--- src/rtl/control_sequencer.sv ---
// Instruction-cycle sequencer: fetch (T0-T1), decode/address (T2-T3), execute (T4-T6).
// IDLE wait for run | T0 AR<-PC | T1 fetch | T2 AR<-IR | T3 indirect | T4 operand/store | T5 ALU | T6 writeback
module control_sequencer (
    input  logic       clk,
    input  logic       rst,
    input  logic       run,
    input  logic [7:0] ir,
    input  logic       mem_ready,
    output logic       ldAR,
    output logic       ldPC,
    output logic       ldDR,
    output logic       ldAC,
    output logic       ldIR,
    output logic       incPC,
    output logic       rstPC,
    output logic [2:0] busSel,
    output logic [2:0] aluOp,
    output logic       memRead,
    output logic       memWrite,
    output logic [7:0] t,
    output logic       busy,
    output logic [7:0] icount
);

    typedef enum logic [3:0] {
        S_IDLE = 4'd0,
        S_T0   = 4'd1,
        S_T1   = 4'd2,
        S_T2   = 4'd3,
        S_T3   = 4'd4,
        S_T4   = 4'd5,
        S_T5   = 4'd6,
        S_T6   = 4'd7
    } state_t;

    localparam logic [2:0] BUS_AR  = 3'd0;
    localparam logic [2:0] BUS_PC  = 3'd1;
    localparam logic [2:0] BUS_AC  = 3'd3;
    localparam logic [2:0] BUS_IR  = 3'd4;
    localparam logic [2:0] BUS_MEM = 3'd5;
    localparam logic [2:0] OP_STORE = 3'd5;

    state_t     state, state_next;
    logic       retire;
    logic [2:0] opcode;
    logic       unused_ir;

    assign opcode    = ir[6:4];
    assign unused_ir = ^ir[3:0];
    assign rstPC     = rst;

    always_ff @(posedge clk or posedge rst) begin
        if (rst) begin
            state  <= S_IDLE;
            icount <= 8'd0;
        end else begin
            state <= state_next;
            if (retire)
                icount <= icount + 8'd1;
        end
    end

    always_comb begin
        state_next = state;
        retire     = 1'b0;
        ldAR       = 1'b0;
        ldPC       = 1'b0;
        ldDR       = 1'b0;
        ldAC       = 1'b0;
        ldIR       = 1'b0;
        incPC      = 1'b0;
        memRead    = 1'b0;
        memWrite   = 1'b0;
        busSel     = BUS_AR;
        aluOp      = 3'd0;
        case (state)
            S_IDLE: if (run) state_next = S_T0;
            S_T0: begin
                busSel     = BUS_PC;
                ldAR       = 1'b1;
                state_next = S_T1;
            end
            S_T1: begin
                busSel  = BUS_MEM;
                memRead = 1'b1;
                if (mem_ready) begin
                    ldIR       = 1'b1;
                    incPC      = 1'b1;
                    state_next = S_T2;
                end
            end
            S_T2: begin
                busSel     = BUS_IR;
                ldAR       = 1'b1;
                state_next = S_T3;
            end
            S_T3: begin
                if (ir[7]) begin
                    busSel  = BUS_MEM;
                    memRead = 1'b1;
                    if (mem_ready) begin
                        ldAR       = 1'b1;
                        state_next = S_T4;
                    end
                end else begin
                    state_next = S_T4;
                end
            end
            S_T4: begin
                if (opcode == OP_STORE) begin
                    busSel   = BUS_AC;
                    memWrite = 1'b1;
                    retire   = mem_ready;
                end else begin
                    busSel  = BUS_MEM;
                    memRead = 1'b1;
                    if (mem_ready) begin
                        ldDR       = 1'b1;
                        state_next = S_T5;
                    end
                end
            end
            S_T5: begin
                aluOp = opcode;
                ldAC  = 1'b1;
                // SHIFT, CMP and SQRT write their result back to memory
                if (opcode == 3'd3 || opcode == 3'd6 || opcode == 3'd7)
                    state_next = S_T6;
                else
                    retire = 1'b1;
            end
            S_T6: begin
                busSel   = BUS_AC;
                memWrite = 1'b1;
                retire   = mem_ready;
            end
            default: state_next = S_IDLE;
        endcase
        if (retire)
            state_next = run ? S_T0 : S_IDLE;
    end

    always_comb begin
        t = 8'd0;
        case (state)
            S_T0:    t[0] = 1'b1;
            S_T1:    t[1] = 1'b1;
            S_T2:    t[2] = 1'b1;
            S_T3:    t[3] = 1'b1;
            S_T4:    t[4] = 1'b1;
            S_T5:    t[5] = 1'b1;
            S_T6:    t[6] = 1'b1;
            default: t    = 8'd0;
        endcase
    end

    assign busy = (state != S_IDLE);

endmodule

--- config.mk ---
export PLATFORM = ihp-sg13g2
export DESIGN_NAME = control_sequencer
export DESIGN_NICKNAME = d
export VERILOG_FILES = /design/src/rtl/control_sequencer.sv
export SDC_FILE = /design/constraint.sdc
export NUM_CORES = 1
export LEC_CHECK = 0
export ABC_AREA = 1
export BUFFER_PORTS_ARGS = -buffer_cell sg13g2_buf_2
export CORE_AREA = 20 20 83 86
export CTS_BUF_LIST = sg13g2_buf_4 sg13g2_buf_8
export CTS_CLUSTER_DIAMETER = 60
export DETAILED_ROUTE_END_ITERATION = 12
export DIE_AREA = 0 0 103 106
export PLACE_DENSITY = 0.74
export SLEW_MARGIN = 20
export SYNTH_ARGS = -nofsm -noshare
export SYNTH_HDL_FRONTEND = slang
export SYNTH_SLANG_ARGS = --single-unit
export TNS_END_PERCENT = 1
--- constraint.sdc ---
create_clock -name clk -period 2.7 [get_ports clk]
set_input_delay 0.81 -clock clk [delete_from_list [all_inputs] [get_ports clk]]
set_output_delay 0.81 -clock clk [all_outputs]
set_load 0.05 [all_outputs]
--- ihp-sg13g2_excerpts/config.mk ---
# Excerpt of ihp-sg13g2/config.mk
# A value set with ?= is a default, which the design's own settings replace.
export DONT_USE_CELLS += \
sg13g2_lgcp_1 \
sg13g2_sighold \
sg13g2_slgcp_1 \
sg13g2_dfrbp_2
export IO_PLACER_V ?= Metal2
export IO_PLACER_H ?= Metal3
export MIN_ROUTING_LAYER    ?= Metal2
export MAX_ROUTING_LAYER    ?= Metal5
--- ihp-sg13g2_excerpts/tech.lef ---
# Excerpt of ihp-sg13g2/lef/sg13g2_tech.lef
LAYER Metal2
  TYPE ROUTING ;
  DIRECTION VERTICAL ;
  PITCH 0.48 ;
  WIDTH 0.20 ;
END Metal2
LAYER Metal3
  TYPE ROUTING ;
  DIRECTION HORIZONTAL ;
  PITCH 0.42 ;
  WIDTH 0.20 ;
END Metal3
LAYER Metal4
  TYPE ROUTING ;
  DIRECTION VERTICAL ;
  PITCH 0.48 ;
  WIDTH 0.20 ;
END Metal4
LAYER Metal5
  TYPE ROUTING ;
  DIRECTION HORIZONTAL ;
  PITCH 0.42 ;
  WIDTH 0.20 ;
END Metal5
# Excerpt of ihp-sg13g2/lef/sg13g2_stdcell.lef
SITE CoreSite
  CLASS CORE ;
  SIZE 0.48 BY 3.78 ;
END CoreSite
--- ihp-sg13g2_excerpts/setRC.tcl ---
# Excerpt of ihp-sg13g2/setRC.tcl
# kohm/um and pF/um, for estimates until the routed wires are extracted.
set_layer_rc -layer Metal2 -resistance 2.53519E-03 -capacitance 1.69121E-04
set_layer_rc -layer Metal3 -resistance 1.54329E-03 -capacitance 1.82832E-04
set_layer_rc -layer Metal4 -resistance 6.31424E-04 -capacitance 1.66454E-04
set_layer_rc -layer Metal5 -resistance 6.84051E-04 -capacitance 8.57431E-05
set_wire_rc -signal -resistance 2.07259E-03 -capacitance 1.73072E-04
set_wire_rc -clock -resistance 2.48603E-03 -capacitance 1.44812E-04
--- ihp-sg13g2_excerpts/cells.lib ---
/* Excerpt of the cell library that the flow read, with its values unchanged. Cells: for some kinds
   of gate, the type with the most instances after synthesis of the first run. Some cells of the
   worst setup path after synthesis of the first run are included. Some of that path's arcs have
   their delay table, with only the index points near the path's slews and loads. Other cells,
   attributes and tables are omitted. */
/* ihp-sg13g2/lib/sg13g2_stdcell_typ_1p20V_25C.lib */
library (sg13g2_stdcell_typ_1p20V_25C) {
  delay_model : table_lookup;
  capacitive_load_unit (1,pf);
  leakage_power_unit : "1pW";
  time_unit : "1ns";
  voltage_unit : "1V";
  input_threshold_pct_fall : 50;
  input_threshold_pct_rise : 50;
  nom_temperature : 25;
  nom_voltage : 1.2;
  output_threshold_pct_fall : 50;
  output_threshold_pct_rise : 50;
  slew_lower_threshold_pct_fall : 20;
  slew_lower_threshold_pct_rise : 20;
  slew_upper_threshold_pct_fall : 80;
  slew_upper_threshold_pct_rise : 80;
  operating_conditions (sg13g2_stdcell_typ_1p20V_25C) {
    process : 1;
    temperature : 25;
    voltage : 1.2;
  }
  lu_table_template (TIMING_DELAY_7x7ds1) {
    variable_1 : input_net_transition;
    variable_2 : total_output_net_capacitance;
  }
  cell (sg13g2_dfrbpq_1) {
    area : 48.9888;
    cell_leakage_power : 510.516;
    pin (Q) {
      direction : "output";
      function : "IQ";
    }
    pin (CLK) {
      direction : "input";
      capacitance : 0.00276968;
    }
    pin (D) {
      direction : "input";
      capacitance : 0.00141962;
    }
    pin (RESET_B) {
      direction : "input";
      capacitance : 0.00508666;
    }
    ff (IQ,IQN) {
      clear : "RESET_B'";
      clocked_on : "CLK";
      next_state : "D";
    }
  }
  cell (sg13g2_inv_2) {
    area : 7.2576;
    pin (Y) {
      direction : "output";
      function : "!(A)";
      timing () {
        related_pin : "A";
        timing_sense : negative_unate;
        timing_type : combinational;
        cell_rise (TIMING_DELAY_7x7ds1) {
          index_1 ("0.0186, 0.0966");
          index_2 ("0.001, 0.0468");
          values ( \
            "0.0178818, 0.0843021", \
            "0.0336635, 0.126716" \
          );
        }
      }
    }
    pin (A) {
      direction : "input";
      capacitance : 0.00567488;
    }
  }
  cell (sg13g2_nand2_1) {
    area : 7.2576;
    cell_leakage_power : 81.2456;
    pin (Y) {
      direction : "output";
      function : "!(A*B)";
      timing () {
        related_pin : "B";
        timing_sense : negative_unate;
        timing_type : combinational;
        cell_rise (TIMING_DELAY_7x7ds1) {
          index_1 ("0.0186, 0.0966, 0.174");
          index_2 ("0.001, 0.0234");
          values ( \
            "0.0264791, 0.090237", \
            "0.0522366, 0.133473", \
            "0.0659379, 0.1681" \
          );
        }
      }
    }
    pin (A) {
      direction : "input";
      capacitance : 0.00288593;
    }
    pin (B) {
      direction : "input";
      capacitance : 0.00297812;
    }
  }
  cell (sg13g2_nand3_1) {
    area : 9.072;
    pin (Y) {
      direction : "output";
      function : "!(A*B*C)";
      timing () {
        related_pin : "A";
        timing_sense : negative_unate;
        timing_type : combinational;
        cell_fall (TIMING_DELAY_7x7ds1) {
          index_1 ("0.0186, 0.0966");
          index_2 ("0.001, 0.0234, 0.039, 0.0648");
          values ( \
            "0.0439296, 0.180243, 0.273306, 0.426913", \
            "0.0694206, 0.217081, 0.310674, 0.464647" \
          );
        }
      }
    }
    pin (A) {
      direction : "input";
      capacitance : 0.00287977;
    }
    pin (B) {
      direction : "input";
      capacitance : 0.00300949;
    }
    pin (C) {
      direction : "input";
      capacitance : 0.00297917;
    }
  }
  cell (sg13g2_nor2_1) {
    area : 7.2576;
    cell_leakage_power : 82.9235;
    pin (Y) {
      direction : "output";
      function : "!(A+B)";
    }
    pin (A) {
      direction : "input";
      capacitance : 0.00304068;
    }
    pin (B) {
      direction : "input";
      capacitance : 0.00291906;
    }
  }
  cell (sg13g2_or2_1) {
    area : 9.072;
    pin (X) {
      direction : "output";
      function : "(A+B)";
      timing () {
        related_pin : "B";
        timing_sense : positive_unate;
        timing_type : combinational;
        cell_fall (TIMING_DELAY_7x7ds1) {
          index_1 ("0.174, 0.3294, 0.6408");
          index_2 ("0.039, 0.0648, 0.108");
          values ( \
            "0.244218, 0.302437, 0.398807", \
            "0.280525, 0.338969, 0.435678", \
            "0.333912, 0.39195, 0.488291" \
          );
        }
      }
    }
    pin (A) {
      direction : "input";
      capacitance : 0.00246875;
    }
    pin (B) {
      direction : "input";
      capacitance : 0.00229712;
    }
  }
}
======== Word level (Yosys, flattened, before mapping) ========
Cells that the tools add are included.
cells by class
  $add $sub $neg .......................... 1
  multiply operators ...................... 0
  div/mod/pow operators ................... 0
  magnitude comparators ................... 0
  eq/ne operators ......................... 18
  shifts and indexed selects .............. 0
  muxes and demuxes ....................... 35
  bitwise logic cells ..................... 0
  reductions and logical operators ........ 6
operators with widths
  cell                                                              number
  4-bit 2-to-1 mux                                                  8
  4-bit case mux with 8 select lines                                1
  1-bit 2-to-1 mux                                                  18
  3-bit case mux with 6 select lines                                1
  4-bit by 3-bit == test with 1-bit output (second input constant)  4
  3-bit != test (second input constant)                             5
  3-bit == test (second input constant)                             3
  3-bit 2-to-1 mux                                                  3
  8-bit by 1-bit adder with 8-bit output (second input constant)    1
  4-bit by 2-bit == test with 1-bit output (second input constant)  2
  7-bit AND reduction                                               1
  1-bit case mux with 3 select lines                                2
  4-bit by 1-bit == test with 1-bit output (second input constant)  1
  4-bit zero test                                                   1
  4-bit != test (second input constant)                             1
  1-bit case mux with 2 select lines                                2
  4-bit nonzero test                                                1
  3-bit by 2-bit == test with 1-bit output (second input constant)  1
  1-bit logical OR                                                  2
  2-bit != test (second input constant)                             1
  2-bit OR reduction                                                1
word-level totals
  register bits after elaboration ......... 12
  bits in latches ......................... 0
  RAM bits ................................ 0
  bits in read-only memories .............. 0
  bits of input ports ..................... 12
  memories kept ........................... 0

======== Logic depth before layout (Yosys ltp) ========
Gate-level depths: netlist of the first run.
  word-level depth ........................ 7
  gate-level depth with buffers ........... 10

======== Worst setup path after synthesis of the first run ========
No wires, ideal clock.
  path type ............................... input to output
  from .................................... input ir[5]
  to ...................................... output busSel[2]
  arrival ................................. 1.660 ns
  required time ........................... 1.890 ns
  path slack .............................. 0.230 ns
  stages .................................. 5
  path through ............................ inv_2 > nand3_1 > nand2_1 > nand3_1 > or2_1
on the way
  word-level cells in the longest chain between the ends .. 3
RTL lines
  item                                line  RTL
  start: declaration                  7     input logic [7:0] ir,
  3-bit == test                       110   if (opcode == OP_STORE) begin
  3-bit 2-to-1 mux                    110
  3-bit case mux with 6 select lines  76    case (state)
  end: declaration                    16    output logic [2:0] busSel,
Every way passes these cells.

======== Final worst setup path of the first run ========
Ends and elaborated chain as after synthesis.

======== Use of the excerpt's cells after synthesis of the first run ========
instances and area
  library cell      number  total area (µm²)
  nand2_1           21      152.4
  nand3_1           13      117.9
  dfrbpq_1          11      538.9
  nor2_1            10      72.6
  or2_1             2       18.1
  inv_2             2       14.5
  other types (15)  47      471.7
  total             106     1386.2

======== Cell delays on the worst setup path before layout of the first run ========
No wires, ideal clock.
start of the path
  path type ............................... input to output
  input arrival ........................... 0.8100 ns
arc by arc
  library cell  arc   edges       slew at the input (ns)  load capacitance (pF)  cell delay (ns)
  inv_2         A->Y  fall->rise  0.0000                  0.0059                 0.0206
  nand3_1       A->Y  rise->fall  0.0162                  0.0057                 0.0717
  nand2_1       B->Y  fall->rise  0.0707                  0.0059                 0.0602
  nand3_1       A->Y  rise->fall  0.0615                  0.0522                 0.3728
  or2_1         B->X  fall->fall  0.4390                  0.0500                 0.3242
end of the path
  arrival ................................. 1.6595 ns
  required time ........................... 1.8900 ns
  path slack .............................. 0.2305 ns

==> tab_implementation.tex, run 1 <==
\begin{tabular}{lr}
\hline
Metric & Value \\
\hline
\multicolumn{2}{l}{\textbf{Status}} \\
Outcome & complete, no violations \\
\multicolumn{2}{l}{\textbf{Route}} \\
Average routed wire per standard cell & 20.6 um \\
Number of remaining DRC errors & 0 \\
Total length of routed wires & 2970 um \\
Detailed Routing Iterations Pass 1 & 4 \\
DR iter-0 viols & 62 \\
Metal3 WL & 930 um \\
Routed Metal4 length & 54 um \\
Antenna-violating nets left & 0 \\
Via density & 5.08 \\
Via Count & 731 \\
Metal2 Wirelength & 1980 um \\
\multicolumn{2}{l}{\textbf{Floorplan}} \\
Core Area & 3770 um2 \\
Height of the die & 106 um \\
Starting density of the core & 36.7\% \\
Standard-cell rows & 16 \\
Ports & 44 \\
Area of the die & 10900 um2 \\
Chip width & 103 um \\
Total number of tap cells & 0 \\
\multicolumn{2}{l}{\textbf{Finish}} \\
Register cell area after layout & 539 um2 \\
Multi-input logic area & 677 um2 \\
ANT cells & 0 \\
Signed area change from the synthesized netlist to the final layout & 23.4\% \\
Fraction of final layout cells with drive strength greater than 1 & 34.0\% \\
Summed area of non-filler cells in the final layout & 1710 um2 \\
Net count, final & 157 \\
Number of fillers in the final layout & 259 \\
Finished Layout Cells & 144 \\
\multicolumn{2}{l}{\textbf{Critical path}} \\
Master of the slowest instance on the critical path & buf\_2 \\
Number of cell instances on the worst register-to-register path & 8 \\
Reg2Reg Setup Slack & 1.46 ns \\
Endpoint required time on the critical path & 1.89 ns \\
Cells along the critical path & buf\_2 > inv\_2 > nand3\_1 > nand2\_1 > nand3\_1 > or2\_1 > buf\_2 \\
Worst setup path class & input port to output pin \\
Max Fanout on Critical Path & 2 \\
Endpoint class of the critical path & output pin \\
Longest individual stage delay on the worst path & 0.14 ns \\
Startpoint Class & input port \\
Arr. time, crit path & 1.42 ns \\
\multicolumn{2}{l}{\textbf{STA}} \\
Pins over their fanout limit & 0 \\
Slew Viols, Final & 0 \\
Worst Max-Slew Pin Slew & 0.221 ns \\
RSZ-0062 raised after global routing & no \\
Portion of the clock cycle consumed by the worst path in the final layout & 82.5\% \\
Endpoints failing setup & 0 \\
Post-route setup slack & 0.474 ns \\
Largest clock skew in the final design & 0.00136 ns \\
Summed negative setup slack over all endpoints & 0 ns \\
Final critical-path required period & 2.23 ns \\
Maximum frequency from static timing analysis & 0.449 GHz \\
Number of hold-slack violations in the final timing report & 0 \\
Relative slew margins & 91.2\% \\
\multicolumn{2}{l}{\textbf{Clock tree}} \\
Worst-path clk slew & 0.04 ns \\
Count of hold-fix buffers inserted at cts & 0 \\
Clock Path Buffers & 2 \\
TritonCTS clock tree & built \\
Sink Count & 11 \\
Setup Buffers After CTS & 0 \\
Number of buffers added by the clock tree synthesis step & 3 \\
H-tree depth & 1 \\
Clock tree root driver cell & buf\_4 \\
Number of instances resized during post-cts repair & 0 \\
Clock insertion delay at the later pin of the skew report & 0.17 ns \\
\multicolumn{2}{l}{\textbf{Global routing}} \\
Largest net degree at the start of global routing & 9 \\
Initial antenna violation count & 0 \\
Global route total overflow & 0 \\
Number of global-route vias before repair & 763 \\
Global-route wire length before repair & 4850 um \\
Global-route total usage across every layer & 4.07\% \\
\multicolumn{2}{l}{\textbf{Placement}} \\
Cell area after placement & 1660 um2 \\
Total instance count after detailed placement & 140 \\
HPWL after detailed placement & 2600 um \\
Buffers on Ports & 37 \\
Placer Congestion & 0.477 \\
Setup slack after placement & 0.472 ns \\
\multicolumn{2}{l}{\textbf{Synth}} \\
Cell taking the most area after synthesis & dfrbpq\_1 \\
Simple-gate area share of the yosys netlist & 38.6\% \\
Synth warnings & 1 \\
Multiplexer share of the synthesized area & 0\% \\
Number of library cell types mapped by synthesis & 21 \\
Post-synthesis xor/xnor area fraction & 6.28\% \\
Synthesized instance count & 106 \\
Area fraction of the dominant cell type after synthesis & 38.9\% \\
Leading cell types by total area after synthesis & dfrbpq\_1 39\%, nand2\_1 11\%, nand3\_1 8.5\%, nor2\_1 5.2\%, nor2b\_1 5.2\% \\
Complex-gate fraction of the synthesized area & 3.93\% \\
Post-synthesis instance area & 1390 um2 \\
Synthesis-stage register bit count & 11 \\
Mean instance size in the synthesized netlist & 13.1 um2 \\
Main combinational cell family by area after synthesis & simple AND/OR/NAND/NOR gates \\
Seq/Total Area, Yosys & 38.9\% \\
\multicolumn{2}{l}{\textbf{Hold path}} \\
WHS Path Cells & 1 \\
Class of the tightest hold or removal check & flop to flop \\
\multicolumn{2}{l}{\textbf{Pwr}} \\
IR Drop Worst-Case VDD & 0.00505 V \\
Power density normalized to cell area & 611 nW/um2 \\
Leakage dissipation & 0.133 uW \\
\multicolumn{2}{l}{\textbf{Job}} \\
Number of maximum-capacitance constraint violations & 0 \\
\hline
\end{tabular}
## worst max-delay path, delay by kind of cell
family	cells	cell delay (ns)
and+or+nand+nor	4	0.38
buffers and inverters	3	0.23
## path summary, 6_finish.rpt
path | to | from
max | busSel[2] | ir[5]
min | icount[2] | icount[2]
max reg2reg | icount[4] | state[0]
max in group asynchronous | icount[0] | rst
min reg2reg | icount[2] | icount[2]
min in group asynchronous | state[0] | rst
## metal layers
| metal | vias to the layer above | part of all wire, % | GRT usage [%] |
|---|---|---|---|
| Metal3 | 4 | 31 | 4.81 |
| Metal4 | 0 | 1.8 | 0 |
| Metal2 | 318 | 67 | 12.7 |
| Metal1 | 409 | - | - |
| Metal5 | - | 0 | 0 |
## registers in the layout (all words and copies together) (netlist names)
signal / cells
icount: 8
state: 3
## layout by cell type (no fill, tap or decap), drive strengths merged
cell	Yosys	layout
a21oi	3	3
buf	7	43
tielo	1	2
dfrbpq	11	11
nand3	13	13
nor3	2	2
xor2	2	2
nor2b	8	8
nor2	11	11
o21ai	3	3
xnor2	4	4
inv	12	13
or2	2	2
nand4	2	2
nand2	25	25
## final cells by class
| class | instances | area share [%] |
|---|---|---|
| clock inverter | 1 | 0.318 |
| sequential | 11 | 31.5 |
| multi-input combinational | 75 | 39.6 |
| timing repair buffer | 40 | 20.9 |
| clock buffer | 3 | 2.55 |
| inverter | 12 | 4.35 |
| tie | 2 | 0.848 |
## cells in the mapped netlist (all sizes together)
master / instances
o21ai: 3
nand4: 2
inv: 12
nor3: 2
nor2: 11
tielo: 1
nand3: 13
nand2: 25
a21oi: 3
nor2b: 8
xnor2: 4
or2: 2
dfrbpq: 11
buf: 7
xor2: 2
## kinds of logic after synthesis
logic type      after synthesis
simple gates                 63
buf+inv                      19
flops                        11
compound gates                6
xor+xnor                      6
other cells                   1
## stage by stage
stage / util [%] / total power [uW] / hold slack (ns)
floorplan: - / 836 / 0.326
global placement: 44.0 / 971 / 0.283
detailed placement: 44.0 / 978 / 0.285
CTS: 45.3 / 1060 / 0.299
global route: 45.3 / 1110 / 0.322
finish: 45.3 / 1050 / 0.294
## where the power goes
group / switching, uW / internal [uW] / total (uW)
combinational: 456 / 175 / 631
clock: 33.2 / 41.9 / 75.2
sequential: 35.7 / 303 / 339
total: 525 / 520 / 1050
Note: power is estimated with default switching activity, not from simulation.
==> run 2, diff against run 1 <==
--- a/config.mk
+++ b/config.mk
@@ -12,7 +12,7 @@
 export CTS_CLUSTER_DIAMETER = 60
 export DETAILED_ROUTE_END_ITERATION = 12
 export DIE_AREA = 0 0 103 106
-export PLACE_DENSITY = 0.74
+export PLACE_DENSITY = 0.77
 export SLEW_MARGIN = 20
 export SYNTH_ARGS = -nofsm -noshare
 export SYNTH_HDL_FRONTEND = slang
==> constraint.sdc (replaced) <==
create_clock -name clk -period 1.8 [get_ports clk]
set_input_delay 0.54 -clock clk [delete_from_list [all_inputs] [get_ports clk]]
set_output_delay 0.54 -clock clk [all_outputs]
set_load 0.05 [all_outputs]
==> run 2 against run 1 <==
Compared with the run above:
- first-iteration DRC count shrank 29%
- via count up 1.4%
- clock-buffer cell count stayed put
- clock skew about the same
- largest cell class unchanged
==> tab_implementation.tex, run 2 (synthesis results as in run 1) <==
\begin{tabular}{lr}
\hline
Metric & Value \\
\hline
\multicolumn{2}{l}{\textbf{Clock tree}} \\
Count of hold-fix buffers inserted at cts & 0 (unchanged) \\
Number of buffers added by the clock tree synthesis step & 3 (unchanged) \\
Clock insertion delay at the later pin of the skew report & 0.17 ns (about the same) \\
Clock tree root driver cell & buf\_4 (unchanged) \\
H-tree depth & 1 (unchanged) \\
Sink Count & 11 (unchanged) \\
Worst-path clk slew & 0.04 ns (about the same) \\
TritonCTS clock tree & built (unchanged) \\
Clock Path Buffers & 2 (unchanged) \\
\multicolumn{2}{l}{\textbf{Global routing}} \\
Global-route total usage across every layer & 4.28\% (was 4.07\%) \\
Initial antenna violation count & 0 (unchanged) \\
Global-route wire length before repair & 5070 um (was 4850 um) \\
Number of global-route vias before repair & 764 (was 763) \\
Largest net degree at the start of global routing & 9 (unchanged) \\
Grt Metal4 use & 0\% (unchanged) \\
Global route hottest layer & Metal2 (unchanged) \\
Metal2 track utilization from global routing & 13.7\% (was 12.7\%) \\
Metal3 layer usage reported by global route & 4.81\% (unchanged) \\
Global route total overflow & 0 (unchanged) \\
\multicolumn{2}{l}{\textbf{Critical path}} \\
Reg2Reg Setup Slack & 0.59 ns (was 1.46 ns) \\
Worst r2r src & state[1] (was state[0]) \\
End of the worst register-to-register path & icount[2] (was icount[4]) \\
Endpoint required time on the critical path & 1.26 ns (was 1.89 ns) \\
Max Fanout on Critical Path & 2 (unchanged) \\
Endpoint class of the critical path & output pin (unchanged) \\
Number of cell instances on the worst register-to-register path & 7 (was 8) \\
Startpoint Class & input port (unchanged) \\
Setup crit end & busSel[2] (unchanged) \\
Worst setup path class & input port to output pin (unchanged) \\
Arr. time, crit path & 1.18 ns (was 1.42 ns) \\
Worst setup startpoint & ir[5] (unchanged) \\
\multicolumn{2}{l}{\textbf{Hold path}} \\
Class of the tightest hold or removal check & flop to flop (unchanged) \\
\multicolumn{2}{l}{\textbf{STA}} \\
RSZ-0062 raised after global routing & yes (was no) \\
Endpoints failing setup & 0 (unchanged) \\
Pins over their fanout limit & 0 (unchanged) \\
Worst Max-Slew Pin Slew & 0.214 ns (was 0.221 ns) \\
Post-route setup slack & 0.0770 ns (was 0.474 ns) \\
Largest clock skew in the final design & 0.00101 ns (was 0.00136 ns) \\
Portion of the clock cycle consumed by the worst path in the final layout & 95.7\% \\
Maximum frequency from static timing analysis & 0.580 GHz \\
Number of hold-slack violations in the final timing report & 0 (unchanged) \\
Slew Viols, Final & 0 (unchanged) \\
Final critical-path required period & 1.72 ns \\
Summed negative setup slack over all endpoints & 0 ns (unchanged) \\
Relative slew margins & 91.5\% (was 91.2\%) \\
\multicolumn{2}{l}{\textbf{Pwr}} \\
IR Drop Worst-Case VDD & 0.00819 V (was 0.00505 V) \\
Power density normalized to cell area & 918 nW/um2 (was 611 nW/um2) \\
Leakage dissipation & 0.133 uW (about the same) \\
\multicolumn{2}{l}{\textbf{Finish}} \\
Most common library cell in the layout ignoring fill and taps & buf\_2 (unchanged) \\
Commonest non-fill, non-tap cells in the layout & 36 x buf\_2, 20 x nand2\_1, 13 x nand3\_1 (was 37 x buf\_2, 21 x nand2\_1, 13 x nand3\_1) \\
Signed area change from the synthesized netlist to the final layout & 26.0\% (was 23.4\%) \\
Post-route core utilization & 46.3\% (was 45.3\%) \\
Summed area of non-filler cells in the final layout & 1750 um2 (was 1710 um2) \\
ANT cells & 0 (unchanged) \\
Net count, final & 158 (was 157) \\
Max FFs per register & 8 (unchanged) \\
Fraction of final layout cells with drive strength greater than 1 & 35.9\% (was 34.0\%) \\
Number of fillers in the final layout & 248 (was 259) \\
Finished Layout Cells & 145 (was 144) \\
Largest registers & icount x8, state x3 (unchanged) \\
Top reg by flops & icount (unchanged) \\
\multicolumn{2}{l}{\textbf{Route}} \\
Number of remaining DRC errors & 0 (unchanged) \\
Antenna-violating nets left & 0 (unchanged) \\
Via Count & 741 (was 731) \\
DR iter-0 viols & 44 (was 62) \\
Detailed Routing Iterations Pass 1 & 4 (unchanged) \\
Via density & 5.11 (was 5.08) \\
Total length of routed wires & 3170 um (was 2970 um) \\
Average routed wire per standard cell & 21.8 um (was 20.6 um) \\
\multicolumn{2}{l}{\textbf{Floorplan}} \\
Ports & 44 (unchanged) \\
Starting density of the core & 36.7\% (unchanged) \\
Standard-cell rows & 16 (unchanged) \\
Height of the die & 106 um (unchanged) \\
Total number of tap cells & 0 (unchanged) \\
Core Area & 3770 um2 (unchanged) \\
Chip width & 103 um (unchanged) \\
Area of the die & 10900 um2 (unchanged) \\
\multicolumn{2}{l}{\textbf{Placement}} \\
Total instance count after detailed placement & 140 (unchanged) \\
Placer Congestion & 0.485 (was 0.477) \\
Cell area after placement & 1680 um2 (was 1660 um2) \\
Setup slack after placement & 0.0468 ns (was 0.472 ns) \\
Buffers on Ports & 37 (unchanged) \\
HPWL after detailed placement & 2770 um (was 2600 um) \\
\multicolumn{2}{l}{\textbf{Status}} \\
Outcome & complete, no violations (unchanged) \\
\multicolumn{2}{l}{\textbf{Job}} \\
Number of maximum-capacitance constraint violations & 0 (unchanged) \\
\hline
\end{tabular}
## run 2: cell types whose count changed in the layout (fill, tap and decap cells not counted)
cell     before  now
buf_1         3    4
buf_2        37   36
buf_4         3    4
inv_2         2    1
inv_8         0    1
nand2_1      21   20
nand2_2       4    5
nor3_1        1    0
nor3_2        1    2
or2_1         2    1
or2_2         0    1
## run 2: stage by stage
| step | power (uW) | hold slack [ns] |
|---|---|---|
| 2_1_floorplan | 1260 | 0.335 |
| 3_3_place_gp | 1470 | 0.280 |
| 3_5_place_dp | 1480 | 0.284 |
| 4_1_cts | 1600 | 0.296 |
| 5_1_grt | 1710 | 0.315 |
| 6_report | 1600 | 0.294 |
## run 2: critical path: stages
cell and delay [ns]:
buf_2 0.09, inv_8 0.03, nand3_1 0.12, nand2_2 0.06, nand3_1 0.09, or2_2 0.15
buf_4 0.11
## run 2: worst min-delay path by stage
stage / slack, ns / cells after the start / start / endpoint
CTS: 0.30 / 1 / icount[4] / icount[4]
floorplan: 0.33 / 2 / state[1] / state[1]
detailed placement: 0.28 / 1 / icount[4] / icount[4]
global placement: 0.28 / 1 / icount[6] / icount[6]
global route: 0.32 / 1 / icount[4] / icount[4]
finish: 0.29 / 1 / icount[4] / icount[4]
## run 2: report_power, final
group          total [uW]  switching, uW  internal (uW)
Combinational         968            685            284
Sequential            523           68.2            454
Clock                 112           49.5           62.8
## run 2: routing by layer
layer	share of wire [%]	up-vias	wire length, um
Metal1	-	410	-
Metal2	70	326	2210
Metal3	30	5	942
Metal4	0.54	0	17
Metal5	0	-	0
## run 2: layout make-up
class	instances	area, um2	area share, %
Clock buffer	3	43.5	2.49
Inverter	12	85.3	4.88
Multi-Input combinational cell	75	689	39.5
Sequential cell	11	539	30.8
Timing Repair Buffer	41	370	21.2
Clock inverter	1	5.44	0.312
Tie cell	2	14.5	0.831
## run 2: repair_timing
| item | in CTS | in global routing |
|---|---|---|
| resized for setup | 0 | 2 |
| hold endpoints to repair | 0 | 0 |
| setup endpoints to repair | 0 | 1 |
| setup buffers | 0 | 1 |
==> run 3, diff against run 2 <==
--- a/config.mk
+++ b/config.mk
@@ -7,11 +7,13 @@
 export LEC_CHECK = 0
 export ABC_AREA = 1
 export BUFFER_PORTS_ARGS = -buffer_cell sg13g2_buf_2
+export CAP_MARGIN = 5
 export CORE_AREA = 20 20 83 86
 export CTS_BUF_LIST = sg13g2_buf_4 sg13g2_buf_8
 export CTS_CLUSTER_DIAMETER = 60
 export DETAILED_ROUTE_END_ITERATION = 12
 export DIE_AREA = 0 0 103 106
+export GPL_TIMING_DRIVEN = 0
 export PLACE_DENSITY = 0.77
 export SLEW_MARGIN = 20
 export SYNTH_ARGS = -nofsm -noshare
==> run 3 against run 2 <==
Compared with the run above:
- power grew 4.5%
- setup slack lost 0.031 ns
- global-route usage grew 0.25 points
- final area grew 5.4%
- routed wire length grew 8.2%
- first-iteration DRC count grew 27%
- critical path type unchanged
==> tab_implementation.tex, run 3 (synthesis results as in run 1) <==
\begin{tabular}{lr}
\hline
Metric & Value \\
\hline
\multicolumn{2}{l}{\textbf{Status}} \\
Outcome & complete, no violations (unchanged) \\
\multicolumn{2}{l}{\textbf{Critical path}} \\
Endpoint required time on the critical path & 1.26 ns (about the same) \\
Endpoint class of the critical path & output pin (unchanged) \\
Worst setup path class & input port to output pin (unchanged) \\
Cells along the critical path & buf\_2 > inv\_8 > nand3\_1 > nand2\_1 > nand3\_1 > or2\_2 > buf\_4 (was buf\_2 > inv\_8 > nand3\_1 > nand2\_2 > nand3\_1 > or2\_2 > buf\_4) \\
Crit path top cell by count & nand3\_1 (unchanged) \\
Startpoint Class & input port (unchanged) \\
Buffer and inverter count on the worst path & 3 (unchanged) \\
Crit-path leading delay family & simple AND/OR/NAND/NOR gates (unchanged) \\
Max Fanout on Critical Path & 2 (unchanged) \\
Arr. time, crit path & 1.21 ns (was 1.18 ns) \\
Master of the slowest instance on the critical path & or2\_2 (unchanged) \\
Longest individual stage delay on the worst path & 0.16 ns (was 0.15 ns) \\
\multicolumn{2}{l}{\textbf{STA}} \\
Worst Max-Slew Pin Slew & 0.225 ns (was 0.214 ns) \\
Number of hold-slack violations in the final timing report & 0 (unchanged) \\
RSZ-0062 raised after global routing & no (was yes) \\
Portion of the clock cycle consumed by the worst path in the final layout & 97.5\% (was 95.7\%) \\
Final critical-path required period & 1.75 ns (was 1.72 ns) \\
Endpoints failing setup & 0 (unchanged) \\
Largest clock skew in the final design & 0.000574 ns (was 0.00101 ns) \\
Maximum frequency from static timing analysis & 0.570 GHz (was 0.580 GHz) \\
Relative slew margins & 91.0\% (was 91.5\%) \\
Slew Viols, Final & 0 (unchanged) \\
Pins over their fanout limit & 0 (unchanged) \\
\multicolumn{2}{l}{\textbf{Placement}} \\
Cell area after placement & 1770 um2 (was 1680 um2) \\
Buffers on Ports & 37 (unchanged) \\
HPWL after detailed placement & 2880 um (was 2770 um) \\
Total instance count after detailed placement & 147 (was 140) \\
Placer Congestion & 0.485 (about the same) \\
\multicolumn{2}{l}{\textbf{Finish}} \\
Commonest non-fill, non-tap cells in the layout & 37 x buf\_2, 19 x nand2\_1, 13 x nand3\_1 (was 36 x buf\_2, 20 x nand2\_1, 13 x nand3\_1) \\
Max FFs per register & 8 (unchanged) \\
Top reg by flops & icount (unchanged) \\
Signed area change from the synthesized netlist to the final layout & 32.9\% (was 26.0\%) \\
Number of fillers in the final layout & 232 (was 248) \\
Largest registers & icount x8, state x3 (unchanged) \\
Most common library cell in the layout ignoring fill and taps & buf\_2 (unchanged) \\
Post-route core utilization & 48.8\% (was 46.3\%) \\
Summed area of non-filler cells in the final layout & 1840 um2 (was 1750 um2) \\
ANT cells & 0 (unchanged) \\
Net count, final & 165 (was 158) \\
Finished Layout Cells & 152 (was 145) \\
Fraction of final layout cells with drive strength greater than 1 & 36.2\% (was 35.9\%) \\
\multicolumn{2}{l}{\textbf{Route}} \\
Via density & 5.22 (was 5.11) \\
Average routed wire per standard cell & 22.5 um (was 21.8 um) \\
Number of remaining DRC errors & 0 (unchanged) \\
Via Count & 794 (was 741) \\
Total length of routed wires & 3430 um (was 3170 um) \\
Antenna-violating nets left & 0 (unchanged) \\
Detailed Routing Iterations Pass 1 & 4 (unchanged) \\
DR iter-0 viols & 56 (was 44) \\
\multicolumn{2}{l}{\textbf{Global routing}} \\
Number of global-route vias before repair & 761 (was 764) \\
Global-route total usage across every layer & 4.53\% (was 4.28\%) \\
Global route total overflow & 0 (unchanged) \\
Global-route wire length before repair & 5210 um (was 5070 um) \\
Initial antenna violation count & 0 (unchanged) \\
Largest net degree at the start of global routing & 9 (unchanged) \\
\multicolumn{2}{l}{\textbf{Job}} \\
Number of maximum-capacitance constraint violations & 0 (unchanged) \\
\multicolumn{2}{l}{\textbf{Hold path}} \\
Class of the tightest hold or removal check & flop to flop (unchanged) \\
\multicolumn{2}{l}{\textbf{Pwr}} \\
Fraction of power consumed by sequential logic & 30.9\% (was 32.6\%) \\
Leakage dissipation & 0.132 uW (was 0.133 uW) \\
Part of the power in combinational logic & 62.2\% (was 60.4\%) \\
Clock share of power & 6.9\% (was 7.0\%) \\
Net Sw Power & 828 uW (was 802 uW) \\
Final Power & 1680 uW (was 1600 uW) \\
Power density normalized to cell area & 910 nW/um2 (was 918 nW/um2) \\
Proportion of total power due to net switching & 49.4\% (was 50.0\%) \\
Internal cell power & 847 uW (was 801 uW) \\
IR Drop Worst-Case VDD & 0.0113 V (was 0.00819 V) \\
\multicolumn{2}{l}{\textbf{Floorplan}} \\
Area of the die & 10900 um2 (unchanged) \\
Starting density of the core & 36.7\% (unchanged) \\
Ports & 44 (unchanged) \\
Core Area & 3770 um2 (unchanged) \\
Standard-cell rows & 16 (unchanged) \\
Total number of tap cells & 0 (unchanged) \\
Chip width & 103 um (unchanged) \\
Height of the die & 106 um (unchanged) \\
\multicolumn{2}{l}{\textbf{Clock tree}} \\
Count of hold-fix buffers inserted at cts & 0 (unchanged) \\
Clock Path Buffers & 2 (unchanged) \\
TritonCTS clock tree & built (unchanged) \\
Clock tree root driver cell & buf\_4 (unchanged) \\
H-tree depth & 1 (unchanged) \\
Number of buffers added by the clock tree synthesis step & 3 (unchanged) \\
Clock insertion delay at the later pin of the skew report & 0.17 ns (about the same) \\
Sink Count & 11 (unchanged) \\
Worst-path clk slew & 0.04 ns (about the same) \\
\hline
\end{tabular}
[run 3: cell types whose count changed in the layout (fill, tap and decap cells not counted), sizes merged]
| cell | before | now |
|---|---|---|
| buf | 44 | 51 |
[run 3: final cells by class]
cell class                 count  area, um2  share of cell area (%)
clock buffer                   3       43.5                    2.36
buffer                         7       88.9                    4.83
tie                            2       14.5                   0.788
multi-input combinational     75        693                    37.6
clock inverter                 1       5.44                   0.296
timing repair buffer          41        372                    20.2
inverter                      12       85.3                    4.63
sequential                    11        539                    29.3
[run 3: power by group through the flow]
stage | logic (uW) | clock network (uW) | registers, uW
finish | 1040 | 116 | 518
global route | 1120 | 130 | 525
CTS | 1020 | 119 | 518
detailed placement | 1020 | 0 | 522
global placement | 993 | 0 | 517
floorplan | 674 | 0 | 590
[run 3: worst paths after layout]
path / start / to / slack (ns) / cells after the start
setup / recovery: ir[5] / busSel[2] / 0.05 / 7
hold / removal: icount[2] / icount[2] / 0.30 / 1
setup reg to reg: state[0] / icount[2] / 0.48 / 9
hold reg to reg: icount[2] / icount[2] / 0.30 / 1
max in group asynchronous: rst / icount[5] / 0.85 / 3
min in group asynchronous: rst / state[0] / 0.66 / 2
[run 3: worst reg2reg max path: cells and delay by family (launching register included)]
kind,cells,stage delay (ns)
flip-flops,1,0.22
XOR/XNOR,1,0.12
buffers and inverters,4,0.46
AND/OR/NAND/NOR,4,0.42
[run 3: routing by layer]
layer	GRT usage, %	wire (um)
Metal5	0	0
Metal2	15.3	2350
Metal4	0	118
Metal3	4.54	961
[run 3: repair_timing]
| action | CTS | global route |
|---|---|---|
| endpoints found under the setup margin | 1 | 7 |
| resized for setup | 0 | 4 |
| pin swaps | 1 | 0 |
| setup buffers | 1 | 0 |
[run 3: through the flow]
stage                     worst slack, ns  setup TNS (ns)  hold slack, ns
after floorplan                    -0.119          -0.119           0.335
after CTS                         0.00145               0           0.299
final                              0.0458               0           0.297
after detailed placement           0.0285               0           0.287
after global routing              0.00515               0           0.307
after global placement             0.0688               0           0.280
